**config.mk**
```make
export PLATFORM = asap7
export DESIGN_NAME = operand_forward_ctrl
export DESIGN_NICKNAME = d
export VERILOG_FILES = /design/src/rtl/operand_forward_ctrl_pkg.sv /design/src/rtl/operand_forward_ctrl_compare.sv /design/src/rtl/operand_forward_ctrl.sv
export SDC_FILE = /design/constraint.sdc
export NUM_CORES = 1
export LEC_CHECK = 0
export ABC_AREA = 1
export BUFFER_PORTS_ARGS = -buffer_cell BUFx2_ASAP7_75t_R
export CAP_MARGIN = 20
export CORE_MARGIN = 1
export CORE_UTILIZATION = 54
export CORNER = BC
export CTS_BUF_LIST = BUFx2_ASAP7_75t_R
export CTS_CLUSTER_SIZE = 28
export DETAILED_ROUTE_END_ITERATION = 8
export MAX_ROUTING_LAYER = M5
export PLACE_DENSITY = 0.8
export SYNTH_ARGS = -nofsm -noshare
export SYNTH_HDL_FRONTEND = slang
export SYNTH_SLANG_ARGS = --single-unit
export TNS_END_PERCENT = 5
```
**constraint.sdc**
```tcl
# times in ps, capacitances in fF
create_clock -name CLK -period 195 [get_ports CLK]
set_input_delay 39 -clock CLK [delete_from_list [all_inputs] [get_ports CLK]]
set_output_delay 39 -clock CLK [all_outputs]
set_load 0.5 [all_outputs]
```
**src/rtl/operand_forward_ctrl_pkg.sv**
```systemverilog
// Shared types and encodings for the EX-stage operand forwarding controller.
package operand_forward_ctrl_pkg;

    localparam int REG_ADDR_W = 5;

    localparam logic [1:0] FWD_REGFILE = 2'b00;
    localparam logic [1:0] FWD_EXMEM   = 2'b01;
    localparam logic [1:0] FWD_MEMWB   = 2'b10;

    typedef struct packed {
        logic [REG_ADDR_W-1:0] rd;
        logic                  we;
        logic                  load;
    } tracker_t;

    localparam tracker_t TRACKER_EMPTY = '0;

endpackage

```
**src/rtl/operand_forward_ctrl_compare.sv**
```systemverilog
// Per-operand comparator: picks the forwarding source for one rs and flags a load-use hit.
module fwd_select_compare
    import operand_forward_ctrl_pkg::*;
(
    input  logic [REG_ADDR_W-1:0] rs,
    input  tracker_t              ex,
    input  logic [REG_ADDR_W-1:0] mem_rd,
    input  logic                  mem_we,
    output logic [1:0]            sel,
    output logic                  hazard
);

    logic ex_hit;
    logic mem_hit;

    // x0 is hardwired to zero, so a write to it is never a real producer.
    assign ex_hit  = ex.we && (ex.rd != '0) && (ex.rd == rs);
    assign mem_hit = mem_we && (mem_rd != '0) && (mem_rd == rs);

    assign hazard = ex_hit && ex.load;

    always_comb begin
        sel = FWD_REGFILE;
        if (ex_hit && !ex.load) begin
            sel = FWD_EXMEM;
        end else if (mem_hit) begin
            sel = FWD_MEMWB;
        end
    end

endmodule

```
**src/rtl/operand_forward_ctrl.sv**
```systemverilog
// ID-stage forwarding controller: registers EX operand-mux selects, detects load-use stalls
// and counts stall cycles.
module operand_forward_ctrl #(
    parameter int REG_ADDR_W = operand_forward_ctrl_pkg::REG_ADDR_W,
    parameter int COUNT_W    = 32
) (
    input  logic                  CLK,
    input  logic                  RESET,
    input  logic                  HOLD,
    input  logic                  FLUSH,
    input  logic                  ID_VALID,
    input  logic [REG_ADDR_W-1:0] ID_RS1,
    input  logic [REG_ADDR_W-1:0] ID_RS2,
    input  logic [REG_ADDR_W-1:0] ID_RD,
    input  logic                  ID_REG_WRITE,
    input  logic                  ID_MEM_READ,
    output logic [1:0]            FWD_SEL1,
    output logic [1:0]            FWD_SEL2,
    output logic                  STALL,
    output logic [COUNT_W-1:0]    STALL_COUNT
);

    import operand_forward_ctrl_pkg::*;

    tracker_t              ex_trk;
    logic [REG_ADDR_W-1:0] mem_rd;
    logic                  mem_we;

    logic [1:0] sel1_next;
    logic [1:0] sel2_next;
    logic       hazard1;
    logic       hazard2;

    fwd_select_compare u_cmp_rs1 (
        .rs     (ID_RS1),
        .ex     (ex_trk),
        .mem_rd (mem_rd),
        .mem_we (mem_we),
        .sel    (sel1_next),
        .hazard (hazard1)
    );

    fwd_select_compare u_cmp_rs2 (
        .rs     (ID_RS2),
        .ex     (ex_trk),
        .mem_rd (mem_rd),
        .mem_we (mem_we),
        .sel    (sel2_next),
        .hazard (hazard2)
    );

    // A taken branch squashes the ID instruction, so its hazard is moot.
    assign STALL = ID_VALID & ~FLUSH & (hazard1 | hazard2);

    // NOTE: all state here is flops updated with non-blocking assignments and a synchronous reset.
    always_ff @(posedge CLK) begin
        if (!RESET) begin
            ex_trk      <= TRACKER_EMPTY;
            mem_rd      <= '0;
            mem_we      <= 1'b0;
            FWD_SEL1    <= FWD_REGFILE;
            FWD_SEL2    <= FWD_REGFILE;
            STALL_COUNT <= '0;
        end else if (!HOLD) begin
            mem_rd <= ex_trk.rd;
            mem_we <= ex_trk.we;
            if (FLUSH || STALL) begin
                // Bubble into EX: nothing to forward to, nothing to forward from.
                ex_trk   <= TRACKER_EMPTY;
                FWD_SEL1 <= FWD_REGFILE;
                FWD_SEL2 <= FWD_REGFILE;
                if (STALL && (STALL_COUNT != '1)) begin
                    STALL_COUNT <= STALL_COUNT + COUNT_W'(1);
                end
            end else begin
                ex_trk   <= '{rd: ID_RD, we: ID_REG_WRITE & ID_VALID, load: ID_MEM_READ & ID_VALID};
                FWD_SEL1 <= ID_VALID ? sel1_next : FWD_REGFILE;
                FWD_SEL2 <= ID_VALID ? sel2_next : FWD_REGFILE;
            end
        end
    end

endmodule

```
# == Yosys cells after proc, flatten, opt, wreduce, memory -nomap -nowiden ==
# Cells that the tools add are included.
# totals
register_bits,49
input_bits,22
out_inout_bits,37
word_cells,46
# op_classes
addsub,1
n_eq_ne,5
n_mux,9
n_bitwise,7
n_reduce_logical,16
# ops
op,count
adder 32 x 1 -> 32 bit (second input constant),1
!= test 32 bit (second input constant),1
== test 5 bit,4
2-to-1 mux 2 bit,8
logical AND 1 bit,11
nonzero test 5 bit,2
2-to-1 mux 7 bit,1
AND 1 bit,4
AND reduction 3 bit,1
inverter 1 bit,2
logical NOT 1 bit,1
logical OR 1 bit,1
OR 1 bit,1

# == Logic depth before layout (Yosys ltp) ==
# Gate-level depths: netlist of the first run.
# logic_depth
word_depth,8
depth_mapped,10
depth_no_buf,10

# == By module ==
# A second synthesis of the first run with hierarchy kept.
# unflattened
hier_cells,474
area_unflattened_um2,55.623
# by_module_without_submodules
module,instances,cells_each,area_per_inst_um2,seq_area_each_um2
operand_forward_ctrl,1,412,48.391,14.288
fwd_select_compare,2,31,3.616,0.000

# == Worst setup path before layout of the first run ==
# No wires, ideal clock.
# synth_path
path_kind,register to register
from,register STALL_COUNT[0]
to,register STALL_COUNT[15]
setup_time_ps,13.9
arrival_time_ps,199.9
required_ps,181.1
slack_ps,-18.8
path_stages_with_launch,11
n_path_buf,0
period_less_slack_ps,213.8
cell_sequence,DFFHQNx1 -> NOR2x2 -> NAND2x2 -> NOR2x1 -> NAND2x2 -> INVx1 -> NAND2x1 -> NOR3x1 -> XOR2x2 -> NAND2x2 -> AOI21x1
# synth_via
elab_chain_cells,3
word_cells_on_any_way,4
classes_between,add/sub: 1; eq/ne: 1; reduce/logical: 2
# synth_rtl
item,line_no,rtl
"start, declared",operand_forward_ctrl.sv:20,output logic [COUNT_W-1:0] STALL_COUNT
"start signal, assigned",operand_forward_ctrl.sv:73,STALL_COUNT <= STALL_COUNT + COUNT_W'(1);
"parallel branches: the longest is 3 deep, another holds adder 32 x 1 -> 32 bit",n/a,
# Several ways; the timed one is not identified.
# A chain may end at the register's enable or synchronous reset.

# == Final worst setup path of the first run ==
# layout_path
from,register ex_trk[2] (netlist bit)
to,output port STALL
# layout_via
elab_chain_cells,6
word_cells_on_any_way,10
classes_between,eq/ne: 2; bitwise: 2; reduce/logical: 6
# layout_rtl
item,line_no,rtl
"start, declared",operand_forward_ctrl.sv:25,tracker_t ex_trk;
"start signal, assigned",operand_forward_ctrl.sv:76,"ex_trk <= '{rd: ID_RD, we: ID_REG_WRITE & ID_VALID, load: ID_MEM_READ & ID_VALID};"
nonzero test 5 bit,operand_forward_ctrl_compare.sv:17,assign ex_hit = ex.we && (ex.rd != '0) && (ex.rd == rs);
logical AND 1 bit (2 in a row),operand_forward_ctrl_compare.sv:17,
logical AND 1 bit,operand_forward_ctrl_compare.sv:20,assign hazard = ex_hit && ex.load;
OR 1 bit *,operand_forward_ctrl.sv:53,assign STALL = ID_VALID & ~FLUSH & (hazard1 | hazard2);
AND 1 bit *,operand_forward_ctrl.sv:53,
"end, declared",operand_forward_ctrl.sv:19,"output logic STALL,"
# Every way passes the cells marked *; elsewhere a longest branch is shown, timed or not.

==> results of run 1 <==
-- routing by layer --
metal | vias to the layer above | share of wire | global-route usage
M5 | 0 | 0.025 | 0.0188
M3 | 159 | 0.53 | 0.193
M6 | 0 | 0 | -
M4 | 40 | 0.064 | 0.0198
M2 | 2018 | 0.38 | 0.190
M1 | 1564 | - | -
M7 | - | 0 | -
-- kinds of logic (layout without fill, tap and decap cells) --
| family | Yosys count | count (layout) | synth area share |
|---|---|---|---|
| simple gates | 160 | 160 | 0.327 |
| compound gates | 99 | 99 | 0.208 |
| buf+inv | 66 | 192 | 0.0763 |
| flops | 49 | 49 | 0.264 |
| xor+xnor | 42 | 42 | 0.125 |
-- where the power goes --
group / internal, mW / switching [mW]
combinational: 0.0517 / 0.0435
sequential: 0.382 / 0.00622
clock: 0.0440 / 0.136
-- sequential cells by signal, summed over array words and instances (netlist names) --
| register | flops |
|---|---|
| FWD_SEL1 | 2 |
| STALL_COUNT | 32 |
| mem_rd | 5 |
| mem_we | 1 |
| FWD_SEL2 | 2 |
| ex_trk | 7 |
-- cells in the mapped netlist, drive strengths merged --
cell type	number
AOI21	57
OR4	1
NAND3	10
OAI21	31
AND3	12
AND4	2
OR3	1
OR2	6
BUF	19
AO21	8
NOR2	44
OA21	3
XOR2	34
NAND2	61
DFFHQN	49
INV	47
AND5	1
NOR3	5
XNOR2	8
AND2	17
-- per-stage QoR --
stage | hold WS [ps] | cell area [µm²] | util | setup WS [ps]
finish | 20.1 | 67.0 | 0.694 | -37.9
global route | 17.1 | 67.0 | 0.694 | -45.5
CTS | 19.1 | 66.7 | 0.690 | -38.5
detailed placement | 38.5 | 65.8 | 0.681 | -16.5
global placement | 38.0 | 65.8 | 0.681 | -14.0
floorplan | 36.4 | 54.1 | - | -14.7
-- cell type report --
| cell class | count | area share |
|---|---|---|
| Multi-Input combinational cell | 301 | 0.533 |
| Sequential cell | 49 | 0.214 |
| Timing Repair Buffer | 137 | 0.181 |
| Inverter | 47 | 0.0315 |
| Tap cell | 72 | 0.0313 |
| Clock buffer | 5 | 0.00544 |
| Clock inverter | 3 | 0.00326 |
-- repair_timing --
action / CTS / global route
endpoints found under the setup margin: 43 / 44
gates resized for setup: 4 / 1
setup buffers: 2 / 0
pin swaps: 24 / 7
cloned: 0 / 1
-- worst max-delay path, stage by stage (launching register included) --
cell      delay (ps)
DFFHQNx2          55
XNOR2x2           26
NOR2x1             9
NAND3x1           16
AOI21x1           12
AND2x2            19
BUFx3             13
-- final timing paths --
check	slack (ps)	from	end	cells past startpoint
hold reg to reg	40	ex_trk[1]	mem_we	1
hold / removal	20	ID_REG_WRITE	ex_trk[1]	4
setup / recovery	-38	ex_trk[2]	STALL	6
setup reg to reg	-26	ex_trk[2]	STALL_COUNT[13]	10
==> results.py, run 1 <==
metrics = {
    "outcome": {
        "run_status": "complete, but fails checks",
        "violations": "negative setup slack",
    },
    "clock_network": {
        "hold_buffers": 0,
        "cts_buffers": 5,
        "cts.clk_slew.worst_paths_ps": 35,
        "cts_tree": "built",
        "cts_buffer_depth": 2,
        "clock_sinks": 49,
        "cts_root_buf": "BUFx2",
        "htree_levels": 2,
        "clk_latency_ps": 45,
    },
    "cells_and_area": {
        "seq_area_um2": 14.3,
        "layout_common_cells": "71 x BUFx3, 62 x BUFx2, 57 x AOI21x1",
        "layout-drive-gt1-share": 0.480,
        "stdcell_count": 614,
        "antenna_cells": 0,
        "nFillCells": 495,
        "area_growth_pct": 23.9,
        "nets": 563,
        "multi_input_area_um2": 35.7,
        "final_common_cell": "BUFx3",
    },
    "placement": {
        "globalplace.congestion": 0.576,
        "post-dp-hpwl_um": 801,
        "io_buffers": 58,
        "placedCellCount": 603,
    },
    "sta": {
        "rsz0062_at_grt": "yes",
        "worstMarginPinSlew_ps": 82.0,
        "fin_crit_sh": 1.19,
        "setup_tns_ps": -822,
        "maxSlewHeadroom": 0.744,
        "fin_ws_ps": -37.9,
        "finalSetupViolCount": 43,
        "fmax_mhz": 4290,
        "final_max_slew_viol_count": 0,
        "hold_violations": 0,
        "finClkSkew_ps": 5.18,
        "period_needed_ps": 233,
    },
    "detailed_routing": {
        "drt-pass1-iter-count": 4,
        "routed-via-count": 3781,
        "routed_wl_um": 1010,
        "viasPerCell": 6.16,
        "wl_per_cell_um": 1.64,
        "drc": 0,
        "ant_nets": 0,
        "m4_length_um": 64,
        "drt_iter0_markers": 27,
        "wl_m3_um": 532,
        "wl_m2_um": 384,
    },
    "floorplan": {
        "ioPinCount": 59,
        "rows": 36,
        "die_x_um": 12.0,
        "die_y_um": 12.0,
        "coreArea_um2": 96.6,
        "die_area_um2": 144,
        "start_util": 0.560,
    },
    "yosys": {
        "synth_top_cell_by_area": "DFFHQNx1",
        "synth_seq_area_share": 0.264,
        "yosys_warnings": 1,
        "synth_top_area_frac": 0.264,
        "syn_area_per_cell_um2": 0.130,
        "ys_ff_latch": 49,
        "synth_fp_nets": 438,
        "synth.distinct_cells": 28,
        "syn-cell-area_um2": 54.1,
        "synth_cells": 416,
        "ys_top_cells_by_area": "DFFHQNx1 26%, AOI21x1 12%, XOR2x2 10%",
    },
    "setup_path": {
        "end_kind": "output port",
        "cp-start-kind": "register",
        "worstPathRequired_ps": 156,
        "cp_max_fo": 5,
        "crit_arrival_ps": 194,
        "critPathKind": "register to output port",
    },
    "power": {
        "power_uw": 663,
        "pwr_density_cell_nw_per_um2": 9900,
        "ir_drop_mv": 4.40,
        "leakage_nw": 48.8,
    },
    "global_route": {
        "grt_pass1_vias": 3801,
        "grt_max_degree": 21,
        "grtUsageTotal": 0.114,
        "grt_pass1_wl_um": 1710,
        "grt_overflow_total": 0,
    },
    "job": {
        "drv_cap": 0,
    },
    "hold_path": {
        "hp-class": "primary input to register",
    },
}
No activity file was read; power rests on OpenSTA's default activity.
==> inputs of run 2 (changes only) <==
--- a/config.mk
+++ b/config.mk
@@ -5,11 +5,11 @@
 export SDC_FILE = /design/constraint.sdc
 export NUM_CORES = 1
 export LEC_CHECK = 0
-export ABC_AREA = 1
+export ABC_AREA = 0
 export BUFFER_PORTS_ARGS = -buffer_cell BUFx2_ASAP7_75t_R
 export CAP_MARGIN = 20
 export CORE_MARGIN = 1
-export CORE_UTILIZATION = 54
+export CORE_UTILIZATION = 53
 export CORNER = BC
 export CTS_BUF_LIST = BUFx2_ASAP7_75t_R
 export CTS_CLUSTER_SIZE = 28
==> results.py, run 2 <==
metrics = {
    "power": {
        "pwr_density_cell_nw_per_um2": 11800,
        "leakage_nw": 43.2,
        "seq_power_share": 0.568,
        "internal_power_uw": 495,
        "p_sw_frac": 0.281,
        "net-switching-power_uw": 193,
        "p_clk_frac": 0.286,
        "ir_drop_mv": 4.18,
        "p_comb_frac": 0.145,
    },
    "yosys": {
        "synth_seq_area_share": 0.329,
        "ys_top_cells_by_area": "DFFHQNx1 33%, XNOR2x2 7.4%, INVx1 5.0%",
        "yosys_warnings": 1,
        "synth_fp_nets": 354,
        "synth_flop_cell": "DFFHQNx1",
        "synth_commonest_cells": "50 x INVx1, 49 x DFFHQNx1, 20 x XNOR2x2",
        "synth.distinct_cells": 35,
        "ys_ff_latch": 49,
        "synth_top_cell_by_area": "DFFHQNx1",
        "synth_cells": 332,
        "synth.most_common_cell": "INVx1",
        "syn_area_per_cell_um2": 0.131,
        "synth_top_area_frac": 0.329,
        "syn-cell-area_um2": 43.5,
        "async_reset_ff_frac": 0,
    },
    "global_route": {
        "use_m3": 0.226,
        "grt_pass1_vias": 3584,
        "grt.m2_usage": 0.240,
        "grt_max_degree": 26,
        "grt_pass1_wl_um": 1710,
        "grt_use_m4": 0.0263,
        "grt_overflow_total": 0,
        "grtUsageTotal": 0.141,
        "busiest_layer": "M2",
    },
    "placement": {
        "post-dp-hpwl_um": 794,
        "pre_cts_ws_ps": -33.9,
        "placedCellCount": 519,
        "io_buffers": 58,
        "globalplace.congestion": 0.606,
    },
    "setup_path": {
        "path_cells": "BUFx3, AND5x2, OR5x1, AO21x2, INVx1, BUFx3",
        "cpMostUsedCell": "BUFx3",
        "cp_slowest_cell": "DFFHQNx1",
        "worst_r2r_path_depth": 8,
        "path_delay_family": "simple AND/OR/NAND/NOR gates",
        "cp-startpoint": "ex_trk[2]",
        "cp-start-kind": "register",
        "crit_buf_inv": 3,
        "end_kind": "output port",
        "r2r_end": "STALL_COUNT[3]",
        "r2r_start": "ex_trk[2]",
        "cp_max_fo": 4,
        "cp_slowest_stage_delay_ps": 51,
        "crit_arrival_ps": 212,
        "critPathKind": "register to output port",
        "worstPathRequired_ps": 156,
        "r2r_slack_ps": -48,
    },
    "sta": {
        "fmax_mhz": 3980,
        "period_needed_ps": 251,
        "fin_ws_ps": -56.2,
        "final_max_slew_viol_count": 0,
        "maxSlewHeadroom": 0.801,
        "hold_violations": 0,
        "finClkSkew_ps": 6.26,
        "finalSetupViolCount": 42,
        "rsz0062_at_grt": "yes",
        "fin_crit_sh": 1.29,
        "worstMarginPinSlew_ps": 63.6,
    },
    "floorplan": {
        "coreArea_um2": 80.4,
        "die_y_um": 11.1,
        "die_area_um2": 122,
        "die_x_um": 11.1,
        "start_util": 0.541,
        "ioPinCount": 59,
        "rows": 33,
    },
    "detailed_routing": {
        "routed-via-count": 3780,
        "routed_wl_um": 1050,
        "wl_per_cell_um": 1.95,
        "drc": 0,
        "drt_iter0_markers": 74,
        "viasPerCell": 7.04,
        "drt-pass1-iter-count": 4,
        "ant_nets": 0,
    },
    "cells_and_area": {
        "area_growth_pct": 33.5,
        "largest-register": "STALL_COUNT",
        "antenna_cells": 0,
        "layout_common_cells": "79 x BUFx3, 62 x BUFx2, 50 x INVx1",
        "layout-drive-gt1-share": 0.527,
        "stdcell_count": 537,
        "seq_area_um2": 14.3,
        "reg_top3": "STALL_COUNT x32, ex_trk x7, mem_rd x5",
        "final_common_cell": "BUFx3",
        "largest_register_ffs": 32,
        "nFillCells": 391,
        "multi_input_area_um2": 25.8,
        "nets": 492,
    },
    "clock_network": {
        "clk_latency_ps": 46,
        "cts_buffers": 5,
        "cts_root_buf": "BUFx2",
        "cts_buffer_depth": 2,
        "cts_tree": "built",
        "clock_sinks": 49,
        "cts.clk_slew.worst_paths_ps": 40,
        "htree_levels": 2,
        "hold_buffers": 0,
    },
    "hold_path": {
        "holdCritStartpoint": "ID_MEM_READ",
        "hp-class": "primary input to register",
        "timing.hold.worst_path_depth": 3,
        "holdPathEnd": "ex_trk[0]",
    },
    "outcome": {
        "violations": "negative setup slack",
        "run_status": "complete, but fails checks",
    },
    "job": {
        "drv_cap": 0,
    },
}
run 2: changes by cell type after synthesis, sizes merged, moves of 8 or more:
cell   delta
AND5      +8
AO32      +9
AOI21    -50
NAND2    -54
NAND3    -10
NOR2     -33
OA211    +11
OAI21    -28
OR3      +20
OR4      +17
OR5      +13
XNOR2    +12
XOR2     -34
run 2: through the flow:
stage               total power, mW   util  TNS, ps  area [µm²]  hold slack [ps]
finish                        0.688  0.722    -1279        58.0             14.3
global route                  0.704  0.722    -1431        58.0             11.3
CTS                           0.685  0.720    -1103        57.9             15.5
detailed placement            0.499  0.695     -900        55.8             47.2
global placement              0.498  0.695     -843        55.8             47.2
floorplan                     0.466      -     -769        43.5             38.7
run 2: area by class of cell:
type | count | area share
multi-input combinational | 214 | 0.445
inverter | 50 | 0.0377
clock buffer | 5 | 0.00628
timing repair buffer | 150 | 0.226
clock inverter | 3 | 0.00553
tap | 66 | 0.0332
sequential | 49 | 0.246
run 2: how the worst max path moves through the flow:
stage                            endpoint  slack, ps  depth (start not counted)
after detailed placement   STALL_COUNT[3]        -34                          7
final                               STALL        -56                          6
after global placement     STALL_COUNT[3]        -33                          7
after global routing                STALL        -63                          6
after floorplan           STALL_COUNT[22]        -31                          8
after CTS                           STALL        -54                          6
run 2: what timing repair did:
item,4_1_cts,5_1_grt
setup buffers,7,1
pin swaps,34,16
endpoints found under the setup margin,43,43
gates resized for setup,9,3
cloned,2,0
run 2: per-layer routing:
layer | routed length (µm) | vias to the layer above | share of wire
M7 | 0 | - | 0
M3 | 520 | 287 | 0.50
M5 | 35 | 0 | 0.033
M2 | 389 | 1980 | 0.37
M6 | 0 | 0 | 0
M4 | 101 | 46 | 0.096
M1 | - | 1467 | -
run 2: power by group through the flow:
| stage | clock network (mW) | registers, mW | logic [mW] |
|---|---|---|---|
| detailed placement | 0 | 0.405 | 0.0940 |
| global placement | 0 | 0.405 | 0.0924 |
| global route | 0.209 | 0.392 | 0.103 |
| finish | 0.197 | 0.391 | 0.0998 |
| CTS | 0.195 | 0.391 | 0.0987 |
| floorplan | 0 | 0.406 | 0.0601 |
run 2: cells by family (layout without fill, tap and decap cells):
| logic type | Yosys count | in the layout | synth area share |
|---|---|---|---|
| buffers and inverters | 70 | 208 | 0.0902 |
| AND/OR/NAND/NOR | 128 | 128 | 0.304 |
| AO/OA/AOI/OAI | 65 | 66 | 0.203 |
| XOR/XNOR | 20 | 20 | 0.0738 |
| flip-flops | 49 | 49 | 0.329 |
run 2: worst register-to-register path: cells and delay by family (launching register included):
family                 cells  stage delay (ps)
AND/OR/NAND/NOR            2               65
buffers and inverters      3               56
flip-flops                 1               51
AO/OA/AOI/OAI              2               34
XOR/XNOR                   1               24
==> inputs of run 3 (changes only) <==
--- a/config.mk
+++ b/config.mk
@@ -9,13 +9,13 @@
 export BUFFER_PORTS_ARGS = -buffer_cell BUFx2_ASAP7_75t_R
 export CAP_MARGIN = 20
 export CORE_MARGIN = 1
-export CORE_UTILIZATION = 53
+export CORE_UTILIZATION = 61
 export CORNER = BC
-export CTS_BUF_LIST = BUFx2_ASAP7_75t_R
+export CTS_BUF_LIST = BUFx4_ASAP7_75t_R BUFx8_ASAP7_75t_R
 export CTS_CLUSTER_SIZE = 28
 export DETAILED_ROUTE_END_ITERATION = 8
 export MAX_ROUTING_LAYER = M5
-export PLACE_DENSITY = 0.8
+export PLACE_DENSITY = 0.87
 export SYNTH_ARGS = -nofsm -noshare
 export SYNTH_HDL_FRONTEND = slang
 export SYNTH_SLANG_ARGS = --single-unit
==> constraint.sdc (replaced) <==
# times in ps, capacitances in fF
create_clock -name CLK -period 325 [get_ports CLK]
set_input_delay 65 -clock CLK [delete_from_list [all_inputs] [get_ports CLK]]
set_output_delay 65 -clock CLK [all_outputs]
set_load 0.5 [all_outputs]
==> results.py, run 3 (synthesized netlist as in run 2, its figures left out) <==
metrics = {
    "global_route": {
        "grt_max_degree": 48,
        "grt_pass1_vias": 2984,
        "grt_overflow_total": 0,
        "grt_pass1_wl_um": 1380,
        "grtUsageTotal": 0.123,
    },
    "setup_path": {
        "critPathKind": "register to output port",
        "worstPathRequired_ps": 260,
        "cp-start-kind": "register",
        "path_delay_family": "flip-flops",
        "path_cells": "XNOR2x2, OR5x1, AO21x1, INVx1, BUFx2",
        "end_kind": "output port",
        "cp_slowest_stage_delay_ps": 52,
        "crit_buf_inv": 2,
        "cp.depth": 5,
        "crit_arrival_ps": 234,
        "worst_r2r_path_depth": 5,
        "cp_max_fo": 10,
        "r2r_slack_ps": 53,
        "cp_slowest_cell": "DFFHQNx1",
    },
    "floorplan": {
        "ioPinCount": 59,
        "die_area_um2": 109,
        "start_util": 0.642,
        "rows": 30,
        "die_y_um": 10.4,
        "coreArea_um2": 67.8,
        "die_x_um": 10.4,
    },
    "placement": {
        "globalplace.congestion": 0.633,
        "io_buffers": 58,
        "placedCellCount": 435,
        "post-dp-hpwl_um": 637,
    },
    "cells_and_area": {
        "stdcell_count": 443,
        "area_growth_pct": 12.8,
        "layout-drive-gt1-share": 0.402,
        "antenna_cells": 0,
        "largest_register_ffs": 32,
        "largest-register": "STALL_COUNT",
        "nets": 404,
        "reg_top3": "STALL_COUNT x32, ex_trk x7, mem_rd x5",
        "final_common_cell": "BUFx2",
        "layout_common_cells": "58 x BUFx2, 50 x INVx1, 49 x DFFHQNx1",
    },
    "clock_network": {
        "ctsResizeCount": 0,
        "clk_latency_ps": 45,
        "cts.clk_slew.worst_paths_ps": 23,
        "cts_buffers": 5,
        "cts_buffer_depth": 2,
        "cts_root_buf": "BUFx4",
        "cts_tree": "built",
        "htree_levels": 2,
        "clock_sinks": 49,
        "cts_setup_buffers": 0,
        "hold_buffers": 0,
    },
    "sta": {
        "final_max_slew_viol_count": 0,
        "finClkSkew_ps": 3.99,
        "fin_crit_sh": 0.921,
        "rsz0062_at_grt": "no",
        "setup_tns_ps": 0,
        "holdWs_ps": 43.7,
        "maxSlewHeadroom": 0.669,
        "period_needed_ps": 299,
        "worstMarginPinSlew_ps": 106,
        "fmax_mhz": 3340,
        "hold_violations": 0,
        "finalSetupViolCount": 0,
    },
    "power": {
        "ir_drop_mv": 2.92,
        "leakage_nw": 29.9,
        "pwr_density_cell_nw_per_um2": 8550,
        "power_uw": 419,
    },
    "detailed_routing": {
        "ant_nets": 0,
        "routed-via-count": 3321,
        "wl_per_cell_um": 1.95,
        "routed_wl_um": 862,
        "drc": 0,
        "drt-pass1-iter-count": 2,
        "m4_length_um": 80,
        "drt_iter0_markers": 59,
        "viasPerCell": 7.50,
        "wl_m2_um": 341,
        "wl_m3_um": 413,
    },
    "hold_path": {
        "timing.hold.worst_path_depth": 1,
        "hp-class": "register to register",
    },
    "job": {
        "drv_cap": 0,
    },
    "outcome": {
        "run_status": "finished, final reports clean",
    },
}
## run 3: final timing paths
check,start,end
worst max-delay path,ex_trk[2],STALL
worst min-delay path,STALL_COUNT[24],STALL_COUNT[24]
worst max register to register,STALL_COUNT[14],STALL_COUNT[2]
worst min register to register,STALL_COUNT[24],STALL_COUNT[24]
## run 3: cell type report
type | instances | area (µm²)
Clock inverter | 2 | 0.219
Timing Repair Buffer | 63 | 4.67
Clock buffer | 6 | 0.685
Sequential cell | 49 | 14.3
Fill cell | 345 | 18.7
Multi-Input combinational cell | 213 | 25.3
Inverter | 50 | 2.19
Tap cell | 60 | 1.75
## run 3: power breakdown
group          total [mW]  internal (mW)  switching [mW]
Clock               0.138         0.0567          0.0814
Sequential          0.235          0.230         0.00551
Combinational      0.0459         0.0270          0.0189
Total               0.419          0.314           0.106
## run 3: per-stage QoR
step | instance area [µm²] | setup slack (ps) | util
6_report | 49.1 | 25.6 | 0.724
5_1_grt | 49.1 | 21.1 | 0.724
4_1_cts | 49.1 | 29.1 | 0.724
3_5_place_dp | 48.2 | 53.3 | 0.711
3_3_place_gp | 48.2 | 54.1 | 0.711
2_1_floorplan | 43.5 | 86.5 | -
## run 3: worst reg2reg max path, stage by stage, from the launching register on
cell and delay [ps]:
DFFHQNx1 52, OR5x1 46, OR5x1 60, OR3x2 57, AND5x1 36, NOR3x1 11
## run 3: per-layer routing
metal / GRT usage / share of wire
M6: - / 0
M4: 0.0235 / 0.093
M5: 0.0271 / 0.031
M2: 0.230 / 0.40
M7: - / 0
M3: 0.182 / 0.48
